`src/rtl/awb_pkg.sv`:
```
// AWB gain scheduler shared types and constants.
// Holds the FSM states, channel select and gain defaults.
package awb_pkg;

  localparam int PRECISION = 16;
  localparam int FRAC_BITS = 8;

  localparam logic [15:0] DIV_ZERO_GAIN = 16'hFFFF;

  typedef enum logic [2:0] {
    IDLE,
    LOAD,
    DIV_R,
    DIV_G,
    DIV_B,
    DONE
  } state_e;

  typedef enum logic [1:0] {
    CH_R,
    CH_G,
    CH_B
  } ch_e;

  function automatic logic [15:0] sat_gain(
    input logic [15:0] q,
    input logic [15:0] max
  );
    return (q > max) ? max : q;
  endfunction

endpackage

```
`src/rtl/awb_serial_div.sv`:
```
// Restoring serial divider, one quotient bit per cycle, MSB first.
// Ports: clk, rst, start, dividend[15:0], divisor[7:0] -> done, quotient[15:0].
module awb_serial_div (
  input  logic        clk,
  input  logic        rst,
  input  logic        start,
  input  logic [15:0] dividend,
  input  logic [7:0]  divisor,
  output logic        done,
  output logic [15:0] quotient
);
  import awb_pkg::*;

  logic [7:0]  rem_q, rem_d;
  logic [15:0] quo_q, quo_d;
  logic [3:0]  cnt_q, cnt_d;
  logic        run_q, run_d;

  logic [8:0]  shifted;
  logic [8:0]  diff;
  logic        ge;

  always_comb begin
    rem_d   = rem_q;
    quo_d   = quo_q;
    cnt_d   = cnt_q;
    run_d   = run_q;
    shifted = {rem_q, quo_q[15]};
    diff    = shifted - {1'b0, divisor};
    ge      = (shifted >= {1'b0, divisor});
    if (start && !run_q) begin
      rem_d = '0;
      quo_d = dividend;
      cnt_d = '0;
      run_d = 1'b1;
    end else if (run_q) begin
      // remainder stays below divisor, so bit 8 is zero
      // whenever the subtraction is skipped
      rem_d = ge ? diff[7:0] : shifted[7:0];
      quo_d = {quo_q[14:0], ge};
      cnt_d = cnt_q + 4'd1;
      if (cnt_q == 4'd15) run_d = 1'b0;
    end
  end

  // done and quotient are valid during the 16th iteration cycle
  assign done     = run_q && (cnt_q == 4'd15);
  assign quotient = quo_d;

  always_ff @(posedge clk or posedge rst) begin
    if (rst) begin
      rem_q <= '0;
      quo_q <= '0;
      cnt_q <= '0;
      run_q <= 1'b0;
    end else begin
      rem_q <= rem_d;
      quo_q <= quo_d;
      cnt_q <= cnt_d;
      run_q <= run_d;
    end
  end

endmodule

```
`src/rtl/awb_gain_scheduler.sv`:
```
// AWB gain scheduler: K_c = avg(R,G,B)/mean_c in Q8.8, R,G,B in turn
// through one serial divider; gains publish together with finish_o.
// Ports: clk, rst, valid_i, r/g/b_mean_i -> busy_o, finish_o, K_R/G/B_o.
// Build option GAIN_CLAMP_EN saturates every gain to MAX_GAIN.
module awb_gain_scheduler #(
  parameter int          PRECISION = 16,
  parameter int          FRAC_BITS = 8,
  parameter logic [15:0] MAX_GAIN  = 16'h0400
) (
  input  logic                 clk,
  input  logic                 rst,
  input  logic                 valid_i,
  input  logic [7:0]           r_mean_i,
  input  logic [7:0]           g_mean_i,
  input  logic [7:0]           b_mean_i,
  output logic                 busy_o,
  output logic                 finish_o,
  output logic [PRECISION-1:0] K_R_o,
  output logic [PRECISION-1:0] K_G_o,
  output logic [PRECISION-1:0] K_B_o
);
  import awb_pkg::*;

  state_e state_q, state_d;
  logic   started_q, started_d;
  logic [7:0] r_q, r_d, g_q, g_d, b_q, b_d;
  logic [PRECISION-1:0] dvd_q, dvd_d;
  logic [PRECISION-1:0] shr_q, shr_d, shg_q, shg_d, shb_q, shb_d;
  logic [PRECISION-1:0] kr_q, kr_d, kg_q, kg_d, kb_q, kb_d;
  logic   busy_q, busy_d;
  logic   fin_q, fin_d;

  ch_e         ch;
  logic [7:0]  divisor;
  logic [9:0]  sum;
  logic [7:0]  avg;
  logic        div_start;
  logic        div_done;
  logic [15:0] div_quo;
  logic [15:0] gain_div;
  logic [15:0] gain_zero;
  logic [15:0] new_gain;
  logic        adv;

`ifdef GAIN_CLAMP_EN
  assign gain_div  = sat_gain(div_quo, MAX_GAIN);
  assign gain_zero = sat_gain(DIV_ZERO_GAIN, MAX_GAIN);
`else
  logic unused_max;
  assign unused_max = ^MAX_GAIN;
  assign gain_div   = div_quo;
  assign gain_zero  = DIV_ZERO_GAIN;
`endif

  assign sum = {2'b0, r_q} + {2'b0, g_q} + {2'b0, b_q};
  assign avg = 8'(sum / 10'd3);

  always_comb begin
    unique case (state_q)
      DIV_G:   ch = CH_G;
      DIV_B:   ch = CH_B;
      default: ch = CH_R;
    endcase
    unique case (ch)
      CH_G:    divisor = g_q;
      CH_B:    divisor = b_q;
      default: divisor = r_q;
    endcase
  end

  always_comb begin
    state_d   = state_q;
    started_d = started_q;
    r_d       = r_q;
    g_d       = g_q;
    b_d       = b_q;
    dvd_d     = dvd_q;
    shr_d     = shr_q;
    shg_d     = shg_q;
    shb_d     = shb_q;
    kr_d      = kr_q;
    kg_d      = kg_q;
    kb_d      = kb_q;
    fin_d     = 1'b0;
    div_start = 1'b0;
    new_gain  = '0;
    adv       = 1'b0;

    unique case (state_q)
      IDLE: begin
        if (valid_i) begin
          r_d     = r_mean_i;
          g_d     = g_mean_i;
          b_d     = b_mean_i;
          state_d = LOAD;
        end
      end
      LOAD: begin
        dvd_d   = {avg, FRAC_BITS'(0)};
        state_d = DIV_R;
      end
      DIV_R, DIV_G, DIV_B: begin
        if (divisor == 8'd0) begin
          new_gain = gain_zero;
          adv      = 1'b1;
        end else if (!started_q) begin
          div_start = 1'b1;
          started_d = 1'b1;
        end else if (div_done) begin
          new_gain  = gain_div;
          started_d = 1'b0;
          adv       = 1'b1;
        end
        if (adv) begin
          unique case (ch)
            CH_G: begin
              shg_d   = new_gain;
              state_d = DIV_B;
            end
            CH_B: begin
              shb_d   = new_gain;
              state_d = DONE;
            end
            default: begin
              shr_d   = new_gain;
              state_d = DIV_G;
            end
          endcase
        end
      end
      DONE: state_d = IDLE;
      default: state_d = IDLE;
    endcase

    busy_d = (state_d != IDLE);
    // gains and finish_o become visible together in the DONE cycle
    if (state_d == DONE) begin
      fin_d = 1'b1;
      kr_d  = shr_d;
      kg_d  = shg_d;
      kb_d  = shb_d;
    end
  end

  awb_serial_div u_div (
    .clk      (clk),
    .rst      (rst),
    .start    (div_start),
    .dividend (dvd_q),
    .divisor  (divisor),
    .done     (div_done),
    .quotient (div_quo)
  );

  always_ff @(posedge clk or posedge rst) begin
    if (rst) begin
      state_q   <= IDLE;
      started_q <= 1'b0;
      r_q       <= '0;
      g_q       <= '0;
      b_q       <= '0;
      dvd_q     <= '0;
      shr_q     <= '0;
      shg_q     <= '0;
      shb_q     <= '0;
      kr_q      <= '0;
      kg_q      <= '0;
      kb_q      <= '0;
      busy_q    <= 1'b0;
      fin_q     <= 1'b0;
    end else begin
      state_q   <= state_d;
      started_q <= started_d;
      r_q       <= r_d;
      g_q       <= g_d;
      b_q       <= b_d;
      dvd_q     <= dvd_d;
      shr_q     <= shr_d;
      shg_q     <= shg_d;
      shb_q     <= shb_d;
      kr_q      <= kr_d;
      kg_q      <= kg_d;
      kb_q      <= kb_d;
      busy_q    <= busy_d;
      fin_q     <= fin_d;
    end
  end

  assign busy_o   = busy_q;
  assign finish_o = fin_q;
  assign K_R_o    = kr_q;
  assign K_G_o    = kg_q;
  assign K_B_o    = kb_q;

endmodule

```
`config.mk`:
```
export PLATFORM = asap7
export DESIGN_NAME = awb_gain_scheduler
export DESIGN_NICKNAME = d
export VERILOG_FILES = /design/src/rtl/awb_pkg.sv /design/src/rtl/awb_serial_div.sv /design/src/rtl/awb_gain_scheduler.sv
export SDC_FILE = /design/constraint.sdc
export NUM_CORES = 1
export LEC_CHECK = 0
export BUFFER_PORTS_ARGS = -buffer_cell BUFx2_ASAP7_75t_R
export CORE_MARGIN = 1
export CORE_UTILIZATION = 61
export CORNER = BC
export DETAILED_ROUTE_END_ITERATION = 10
export PLACE_DENSITY = 0.85
export SLEW_MARGIN = 10
export SYNTH_ARGS = -nofsm -noshare
export SYNTH_HDL_FRONTEND = slang
export SYNTH_HIERARCHICAL = 1
export SYNTH_MINIMUM_KEEP_SIZE = 0
export SYNTH_SLANG_ARGS = --single-unit
export TNS_END_PERCENT = 10
```
`constraint.sdc`:
```
# times in ps, capacitances in fF
create_clock -name clk -period 542 [get_ports clk]
set_clock_uncertainty 5 [all_clocks]
set_input_delay 27.1 -clock clk [delete_from_list [all_inputs] [get_ports clk]]
set_output_delay 27.1 -clock clk [all_outputs]
set_load 1 [all_outputs]
```
==> load_flow_metrics.sql, run 1 <==
INSERT INTO impl_metrics (metric_group, metric, value, unit) VALUES
('run_status', 'status', 'finished clean', ''),
('critical_path', 'timing.reg2reg.setup_slack', '19', 'ps'),
('floorplan', 'floorplan.die.width', '16.53', 'µm'),
('logic_synthesis', 'netlist_top_cells_area', 'DFFASRHQNx1_ASAP7_75t_R (43%), OA21x2_ASAP7_75t_R (6.7%), NAND2x1_ASAP7_75t_R (5.9%), AO21x1_ASAP7_75t_R (5.1%), AND2x2_ASAP7_75t_R (3.7%)', ''),
('floorplan', 'die_h', '16.53', 'µm'),
('logic_synthesis', 'synth_area_leader_cell', 'DFFASRHQNx1_ASAP7_75t_R', ''),
('critical_path', 'critical-path-max-stage-delay', '95', 'ps'),
('timing', 'max-slew-margin-rel', '0.4294', ''),
('logic_synthesis', 'ys.flop_type', 'DFFASRHQNx1_ASAP7_75t_R', ''),
('place', 'placedCellCount', '1202', ''),
('cts', 'root_buf_cell', 'BUFx4_ASAP7_75t_R', ''),
('logic_synthesis', 'ys_types', '56', ''),
('logic_synthesis', 'netlist_area_pre_place', '128.8', 'µm²'),
('critical_path', 'end_kind', 'register', ''),
('timing', 'worst_slew_pin_slew', '182.6', 'ps'),
('finish', 'flow.area_growth_from_synthesis', '18.13', '%'),
('floorplan', 'num_io_pins', '77', ''),
('logic_synthesis', 'post_synth_fa_ha_maj_area_fraction', '0.02297', ''),
('logic_synthesis', 'yosys.area.top_type_share', '0.4325', ''),
('logic_synthesis', 'synth_sequential_area_ratio', '0.4325', ''),
('timing', 'slew_violations', '0', ''),
('logic_synthesis', 'synthesized_area_fraction_occupied_by_xor_and_xnor_cells', '0.03123', ''),
('logic_synthesis', 'yosysWarnings', '33', ''),
('critical_path', 'cp_cell_sequence', 'INVx1 > FAx1 > FAx1 > INVx1 > OAI21x1 > AOI221x1 > OR3x2 > AND2x2 > XNOR2x2 > AO221x1 > AOI21x1 > OA211x2 > OA31x2 > OR5x1 > OA21x2', ''),
('timing', 'fin_crit_period', '523.3', 'ps'),
('logic_synthesis', 'synth_cells', '908', ''),
('critical_path', 'cp_max_fo', '11', ''),
('cts', 'cts-resized-gates', '0', ''),
('grt', 'global_route.usage.total', '0.1090', ''),
('critical_path', 'critical-path-top-delay-family', 'compound AO/OA/AOI/OAI gates', ''),
('critical_path', 'cp-start-kind', 'register', ''),
('finish', 'finalNonFillerCells', '1309', ''),
('logic_synthesis', 'postSynthAreaPerCell', '0.1419', 'µm²'),
('place', 'gpl.final_weighted_congestion', '0.5607', ''),
('place', 'number_of_input_and_output_port_buffers_inserted', '76', ''),
('cts', 'clkLatencyLatePin', '64', 'ps'),
('finish', 'insertedDiodeCount', '0', ''),
('timing', 'finalSetupViolCount', '0', ''),
('routing', 'wirelength', '2.437', 'mm'),
('routing', 'vias_per_cell', '7.047', ''),
('logic_synthesis', 'fraction_of_the_mapped_netlist_area_in_compound_gates', '0.2349', ''),
('routing', 'routed_length_per_placed_instance', '1.862', 'µm'),
('place', 'place.detailed.hpwl', '1.669', 'mm'),
('cts', 'cts_tree', 'done', ''),
('floorplan', 'fp-row-count', '53', ''),
('place', 'pre_cts_ws', '-0.8116', 'ps'),
('timing', 'min_period_over_period', '0.9655', ''),
('cts', 'clock_tree.buffer_depth', '2', ''),
('critical_path', 'arrival', '576', 'ps'),
('critical_path', 'critPathSlowestCell', 'FAx1_ASAP7_75t_R', ''),
('logic_synthesis', 'postSynth.asyncResetShare', '1.000', ''),
('min_path', 'hold_path_class', 'primary input to register', ''),
('timing', 'layout_setup_ws', '18.68', 'ps'),
('cts', 'cts_sink_cnt', '147', ''),
('cts', 'clkSlewWorstSetupHoldPaths', '14', 'ps'),
('routing', 'detailroute.via_count', '9224', ''),
('timing', 'fmax', '1.911', 'GHz'),
('run', 'cap_viol_max_count', '0', ''),
('timing', 'unrepaired_setup_endpoints_after_global_routing', 'no', ''),
('logic_synthesis', 'synth_comb_area_leader', 'compound AO/OA/AOI/OAI gates', ''),
('cts', 'cts_buffer_count', '17', ''),
('logic_synthesis', 'post_synth_and_or_nand_nor_area_fraction', '0.2046', ''),
('finish', 'drive_gt1_frac', '0.3791', ''),
('finish', 'post-route-cell-area', '152.2', 'µm²'),
('critical_path', 'timing.critical_path.required', '594', 'ps'),
('timing', 'final-hold-violation-count', '0', ''),
('finish', 'fin_nets', '1227', ''),
('routing', 'drt_iter0_markers', '245', ''),
('floorplan', 'start_util', '0.6221', ''),
('grt', 'global_route_wire_length_before_repair', '3.992', 'mm'),
('critical_path', 'worst_path_class_setup', 'register to register', '');
## worst reg2reg max path, stage by stage (launching register included)
cell and delay, ps:
DFFASRHQNx1_ASAP7_75t_R 51, INVx1_ASAP7_75t_R 19, FAx1_ASAP7_75t_R 95, FAx1_ASAP7_75t_R 48, INVx1_ASAP7_75t_R 19, OAI21x1_ASAP7_75t_R 20
AOI221x1_ASAP7_75t_R 18, OR3x2_ASAP7_75t_R 32, AND2x2_ASAP7_75t_R 23, XNOR2x2_ASAP7_75t_R 26, AO221x1_ASAP7_75t_R 22, AOI21x1_ASAP7_75t_R 26
OA211x2_ASAP7_75t_R 49, OA31x2_ASAP7_75t_R 18, OR5x1_ASAP7_75t_R 32, OA21x2_ASAP7_75t_R 14
## worst paths after layout
kind / start / endpoint / cells after the start
worst min-delay path: g_mean_i[2] / g_q[2] / 5
max in group asynchronous: rst / shr_q[11] / 5
worst max-delay path: r_q[2] / dvd_q[9] / 15
worst min register to register: u_div/quo_q[7] / u_div/quo_q[8] / 1
worst max register to register: r_q[2] / dvd_q[9] / 15
min in group asynchronous: rst / K_G_o[15] / 4
## kinds of logic after synthesis
| kind of cell | after synthesis |
|---|---|
| AND/OR/NAND/NOR | 282 |
| AO/OA/AOI/OAI | 274 |
| buffers and inverters | 160 |
| flip-flops | 147 |
| XOR/XNOR | 25 |
| adder cells (fa/ha/maj) | 17 |
| other | 3 |
## cells in the mapped netlist, types with 4 or more instances
| cell | n |
|---|---|
| OA211x2_ASAP7_75t_R | 25 |
| AND3x1_ASAP7_75t_R | 27 |
| AO21x1_ASAP7_75t_R | 75 |
| AND2x2_ASAP7_75t_R | 54 |
| FAx1_ASAP7_75t_R | 10 |
| OA21x2_ASAP7_75t_R | 85 |
| MAJx2_ASAP7_75t_R | 7 |
| AO22x1_ASAP7_75t_R | 11 |
| OR2x2_ASAP7_75t_R | 32 |
| AO32x1_ASAP7_75t_R | 7 |
| OAI22x1_ASAP7_75t_R | 11 |
| INVx1_ASAP7_75t_R | 106 |
| XOR2x2_ASAP7_75t_R | 6 |
| OR3x1_ASAP7_75t_R | 33 |
| BUFx6f_ASAP7_75t_R | 8 |
| OR4x1_ASAP7_75t_R | 6 |
| XNOR2x2_ASAP7_75t_R | 18 |
| NOR2x1_ASAP7_75t_R | 12 |
| DFFASRHQNx1_ASAP7_75t_R | 147 |
| AO221x1_ASAP7_75t_R | 4 |
| AOI21x1_ASAP7_75t_R | 27 |
| OR3x2_ASAP7_75t_R | 5 |
| BUFx2_ASAP7_75t_R | 36 |
| OAI21x1_ASAP7_75t_R | 13 |
| NAND2x1_ASAP7_75t_R | 87 |
## cell type report
class                   instances  area (µm²)
clock buffers                  19       3.674
clock inverters                13       2.420
fillers                       995       54.89
inverters                     108       4.768
multi-input cells             598       63.61
flip-flops and latches        147       55.72
well taps                     106       3.091
tie cells                     155       6.780
repair buffers                163       12.13
## cells in the final DEF (no fill, tap or decap), types with 4 or more instances in the layout
cell	n
AND3x1_ASAP7_75t_R	27
TIELOx1_ASAP7_75t_R	8
OAI21x1_ASAP7_75t_R	13
AND2x2_ASAP7_75t_R	54
INVx4_ASAP7_75t_R	4
INVx5_ASAP7_75t_R	4
BUFx3_ASAP7_75t_R	12
OR3x1_ASAP7_75t_R	33
FAx1_ASAP7_75t_R	10
AO221x1_ASAP7_75t_R	4
OA211x2_ASAP7_75t_R	25
NOR2x1_ASAP7_75t_R	12
AOI21x1_ASAP7_75t_R	27
XOR2x2_ASAP7_75t_R	6
BUFx10_ASAP7_75t_R	16
OR2x2_ASAP7_75t_R	32
NAND2x1_ASAP7_75t_R	87
DFFASRHQNx1_ASAP7_75t_R	147
OR3x2_ASAP7_75t_R	5
AO21x1_ASAP7_75t_R	75
AO22x1_ASAP7_75t_R	11
BUFx2_ASAP7_75t_R	151
OR4x1_ASAP7_75t_R	6
TIEHIx1_ASAP7_75t_R	147
OAI22x1_ASAP7_75t_R	11
XNOR2x2_ASAP7_75t_R	18
AO32x1_ASAP7_75t_R	7
INVx1_ASAP7_75t_R	105
MAJx2_ASAP7_75t_R	7
OA21x2_ASAP7_75t_R	85
## metal layers
metal / vias up / global-route usage / wire, µm
M7: - / 0 / 0
M6: 0 / 0 / 0
M5: 0 / 0.02486 / 42
M4: 49 / 0.02599 / 254
M3: 651 / 0.2329 / 1303
M2: 5083 / 0.2481 / 837
M1: 3441 / - / -
## flip-flops by register name (all words and copies together) (netlist names), 4 cells and up
name,flops
shr_q,16
K_G_o,16
K_R_o,16
dvd_q,8
K_B_o,16
b_q,8
u_div/quo_q,16
g_q,8
u_div/cnt_q,4
shg_q,16
u_div/rem_q,8
r_q,8
## through the flow
| stage | util | hold WS [ps] |
|---|---|---|
| 4_1_cts | 0.7346 | 4.589 |
| 3_3_place_gp | 0.6790 | 33.26 |
| 2_1_floorplan | - | 26.98 |
| 6_report | 0.7349 | 7.309 |
| 5_1_grt | 0.7349 | 4.537 |
| 3_5_place_dp | 0.6790 | 33.60 |
## timing repair
item | in CTS | in global routing
setup buffers | 1 | 0
hold endpoints to repair | 41 | 1
hold buffers | 73 | 1
setup endpoints to repair | 1 | 0
Power of run 1 is left out: the tool's default activity adds up to more than one toggle a clock period on the data nets, which glitch-free logic cannot reach.
==> inputs of run 2 (changes only) <==
- BUFFER_PORTS_ARGS: -buffer_cell BUFx2_ASAP7_75t_R -> -buffer_cell BUFx4_ASAP7_75t_R
- CORE_ASPECT_RATIO: unset -> 2
==> run 2 against run 1 <==
  * Non-clock buffer count decreased by 3
  * Worst hold slack worse by 4.1 ps
  * Wire length grew 4.0%
  * Setup slack better by 31 ps
  * Count of clock-buffer cells in the layout did not move
  * Utilization is 1.7 points higher
  * Critical path depth down 1
  * Die area rose by 1.3%
  * Maximum frequency is 6.2% higher
  * Design area rose by 2.2%
  * Sequential share of layout area decreased by 0.78 points
==> load_flow_metrics.sql, run 2 (synthesis gave the netlist of run 1 again) <==
INSERT INTO impl_metrics (metric_group, metric, value, unit) VALUES
('run_status', 'status', 'finished clean', ''),
('cts', 'clock_tree.buffer_depth', '2', ''),
('timing', 'min_period_over_period', '0.9090', ''),
('grt', 'use_m3', '0.2789', ''),
('routing', 'detail_route.first_pass.iterations', '4', ''),
('grt', 'via_count_of_the_first_global_routing_pass', '8526', ''),
('cts', 'cts_buffer_count', '17', ''),
('cts', 'root_buf_cell', 'BUFx4_ASAP7_75t_R', ''),
('floorplan', 'floorplan.die.width', '12.28', 'µm'),
('floorplan', 'num_io_pins', '77', ''),
('critical_path', 'cp_max_fo', '11', ''),
('floorplan', 'fp-row-count', '75', ''),
('cts', 'cts_tree', 'done', ''),
('grt', 'grt_start_max_net_pins', '119', ''),
('routing', 'drc', '0', ''),
('floorplan', 'fp.coreArea', '206.7', 'µm²'),
('critical_path', 'reg2regPathDepth', '14', ''),
('critical_path', 'arrival', '537', 'ps'),
('min_path', 'holdCritStartpoint', 'r_mean_i[7]', ''),
('timing', 'fin_crit_period', '492.7', 'ps'),
('finish', 'drive_gt1_frac', '0.3775', ''),
('finish', 'most-common-layout-cells', 'DFFASRHQNx1_ASAP7_75t_R (147), TIEHIx1_ASAP7_75t_R (147), INVx1_ASAP7_75t_R (105)', ''),
('critical_path', 'regToRegEndpoint', 'dvd_q[9]', ''),
('grt', 'use_m4', '0.02637', ''),
('timing', 'finalSetupTns', '0', 'ps'),
('place', 'gpl.final_weighted_congestion', '0.5567', ''),
('critical_path', 'critPathSlowestCell', 'FAx1_ASAP7_75t_R', ''),
('routing', 'routed_length_per_placed_instance', '1.877', 'µm'),
('timing', 'final-hold-violation-count', '0', ''),
('critical_path', 'cp_cell_sequence', 'INVx1 > FAx1 > OR2x6 > OA211x2 > AOI211x1 > OR3x1 > NOR3x2 > AO32x1 > AO221x1 > AOI21x1 > AND5x2 > OA31x2 > OR5x1 > OA21x2', ''),
('grt', 'busiest_layer', 'M3', ''),
('min_path', 'hold_path_class', 'primary input to register', ''),
('finish', 'insertedDiodeCount', '0', ''),
('grt', 'grtUsagem2', '0.2034', ''),
('cts', 'clkLatencyLatePin', '65', 'ps'),
('finish', 'flow.area_growth_from_synthesis', '20.69', '%'),
('timing', 'layout_setup_ws', '49.34', 'ps'),
('routing', 'detailroute.via_count', '9085', ''),
('cts', 'cts_sink_cnt', '147', ''),
('place', 'place.detailed.hpwl', '1.833', 'mm'),
('min_path', 'timing.hold.worst_endpoint', 'r_q[7]', ''),
('routing', 'detail-route-antenna-nets', '0', ''),
('run', 'cap_viol_max_count', '0', ''),
('routing', 'wl_m4', '189', 'µm'),
('timing', 'unrepaired_setup_endpoints_after_global_routing', 'no', ''),
('timing', 'worst_slew_pin_slew', '242.4', 'ps'),
('critical_path', 'timing.reg2reg.setup_slack', '49', 'ps'),
('critical_path', 'worst_path_class_setup', 'register to register', ''),
('routing', 'm3_wirelength', '1.549', 'mm'),
('routing', 'wirelength', '2.534', 'mm'),
('floorplan', 'die_h', '22.55', 'µm'),
('cts', 'h_tree_levels', '4', ''),
('grt', 'global_route_wire_length_before_repair', '4.089', 'mm'),
('routing', 'route.layer.m2.wl', '734', 'µm'),
('routing', 'vias_per_cell', '6.730', ''),
('min_path', 'min_path_cells', '4', ''),
('critical_path', 'timing.rr.start', 'r_q[3]', ''),
('critical_path', 'end_kind', 'register', ''),
('floorplan', 'die-area', '276.8', 'µm²'),
('critical_path', 'timing.critical_path.required', '586', 'ps'),
('grt', 'global_route.usage.total', '0.1130', ''),
('critical_path', 'critical-path-max-stage-delay', '98', 'ps'),
('floorplan', 'start_util', '0.6234', ''),
('timing', 'slew_violations', '0', ''),
('grt', 'grt.overflow.total', '0', ''),
('timing', 'max-slew-margin-rel', '0.2424', ''),
('cts', 'clkSlewWorstSetupHoldPaths', '13', 'ps'),
('finish', 'fin_nets', '1224', ''),
('routing', 'drt_iter0_markers', '183', ''),
('place', 'pre_cts_ws', '-4.344', 'ps'),
('cts', 'cts-resized-gates', '0', ''),
('place', 'number_of_input_and_output_port_buffers_inserted', '76', ''),
('timing', 'finalSetupViolCount', '0', ''),
('critical_path', 'cp-start-kind', 'register', ''),
('timing', 'fmax', '2.030', 'GHz');
[run 2: changes by cell type in the layout (fill, tap and decap cells not counted), sizes merged]
| cell | previous run | this run |
|---|---|---|
| BUF | 182 | 179 |
| INV | 116 | 117 |
| CKINVDC | 5 | 4 |
[run 2: per-layer routing]
layer  vias to the layer above  part of all wire
M1                        3435                 -
M2                        5095              0.29
M3                         489              0.61
M4                          66             0.075
M5                           0             0.024
M6                           0                 0
M7                           -                 0
[run 2: worst max path at each step]
stage                     depth (start not counted)       end  startpoint  slack [ps]
after detailed placement                         14  dvd_q[9]      r_q[4]          -4
final                                            14  dvd_q[9]      r_q[3]          49
after global routing                             14  dvd_q[9]      r_q[3]          34
after global placement                           14  dvd_q[9]      r_q[4]           4
after CTS                                        15  dvd_q[9]      r_q[2]          22
after floorplan                                  16  dvd_q[9]      r_q[2]          73
[run 2: repair_timing]
item                       CTS  global route
pin swaps                    1             1
setup buffers                2             3
cloned                       0             0
hold buffers                57            12
setup endpoints to repair    2             1
hold endpoints to repair    29            13
[run 2: critical path: cells and delay by family, from the launching register on]
family	cells	cell delay, ps
fa+ha+maj	1	98
compound gates	7	168
flops	1	52
buf+inv	1	17
simple gates	5	135
[run 2: area by class of cell]
type / count / area [µm²]
Clock buffer: 19 / 3.835
Sequential cell: 147 / 55.72
Timing Repair Buffer: 160 / 14.22
Tap cell: 150 / 4.374
Fill cell: 1006 / 51.18
Clock inverter: 13 / 2.187
Multi-Input combinational cell: 598 / 63.61
Tie cell: 155 / 6.780
Inverter: 108 / 4.768
[run 2: stage by stage]
stage	instance area, µm²	util	cells	hold WS [ps]
2_1_floorplan	135.5	-	1060	26.98
3_3_place_gp	144.0	0.6968	1244	33.61
3_5_place_dp	144.0	0.6968	1244	34.30
4_1_cts	154.4	0.7469	1335	0.05869
5_1_grt	155.5	0.7524	1350	0.02184
6_report	155.5	0.7524	1350	3.258
Power of run 2 is left out for the same reason.
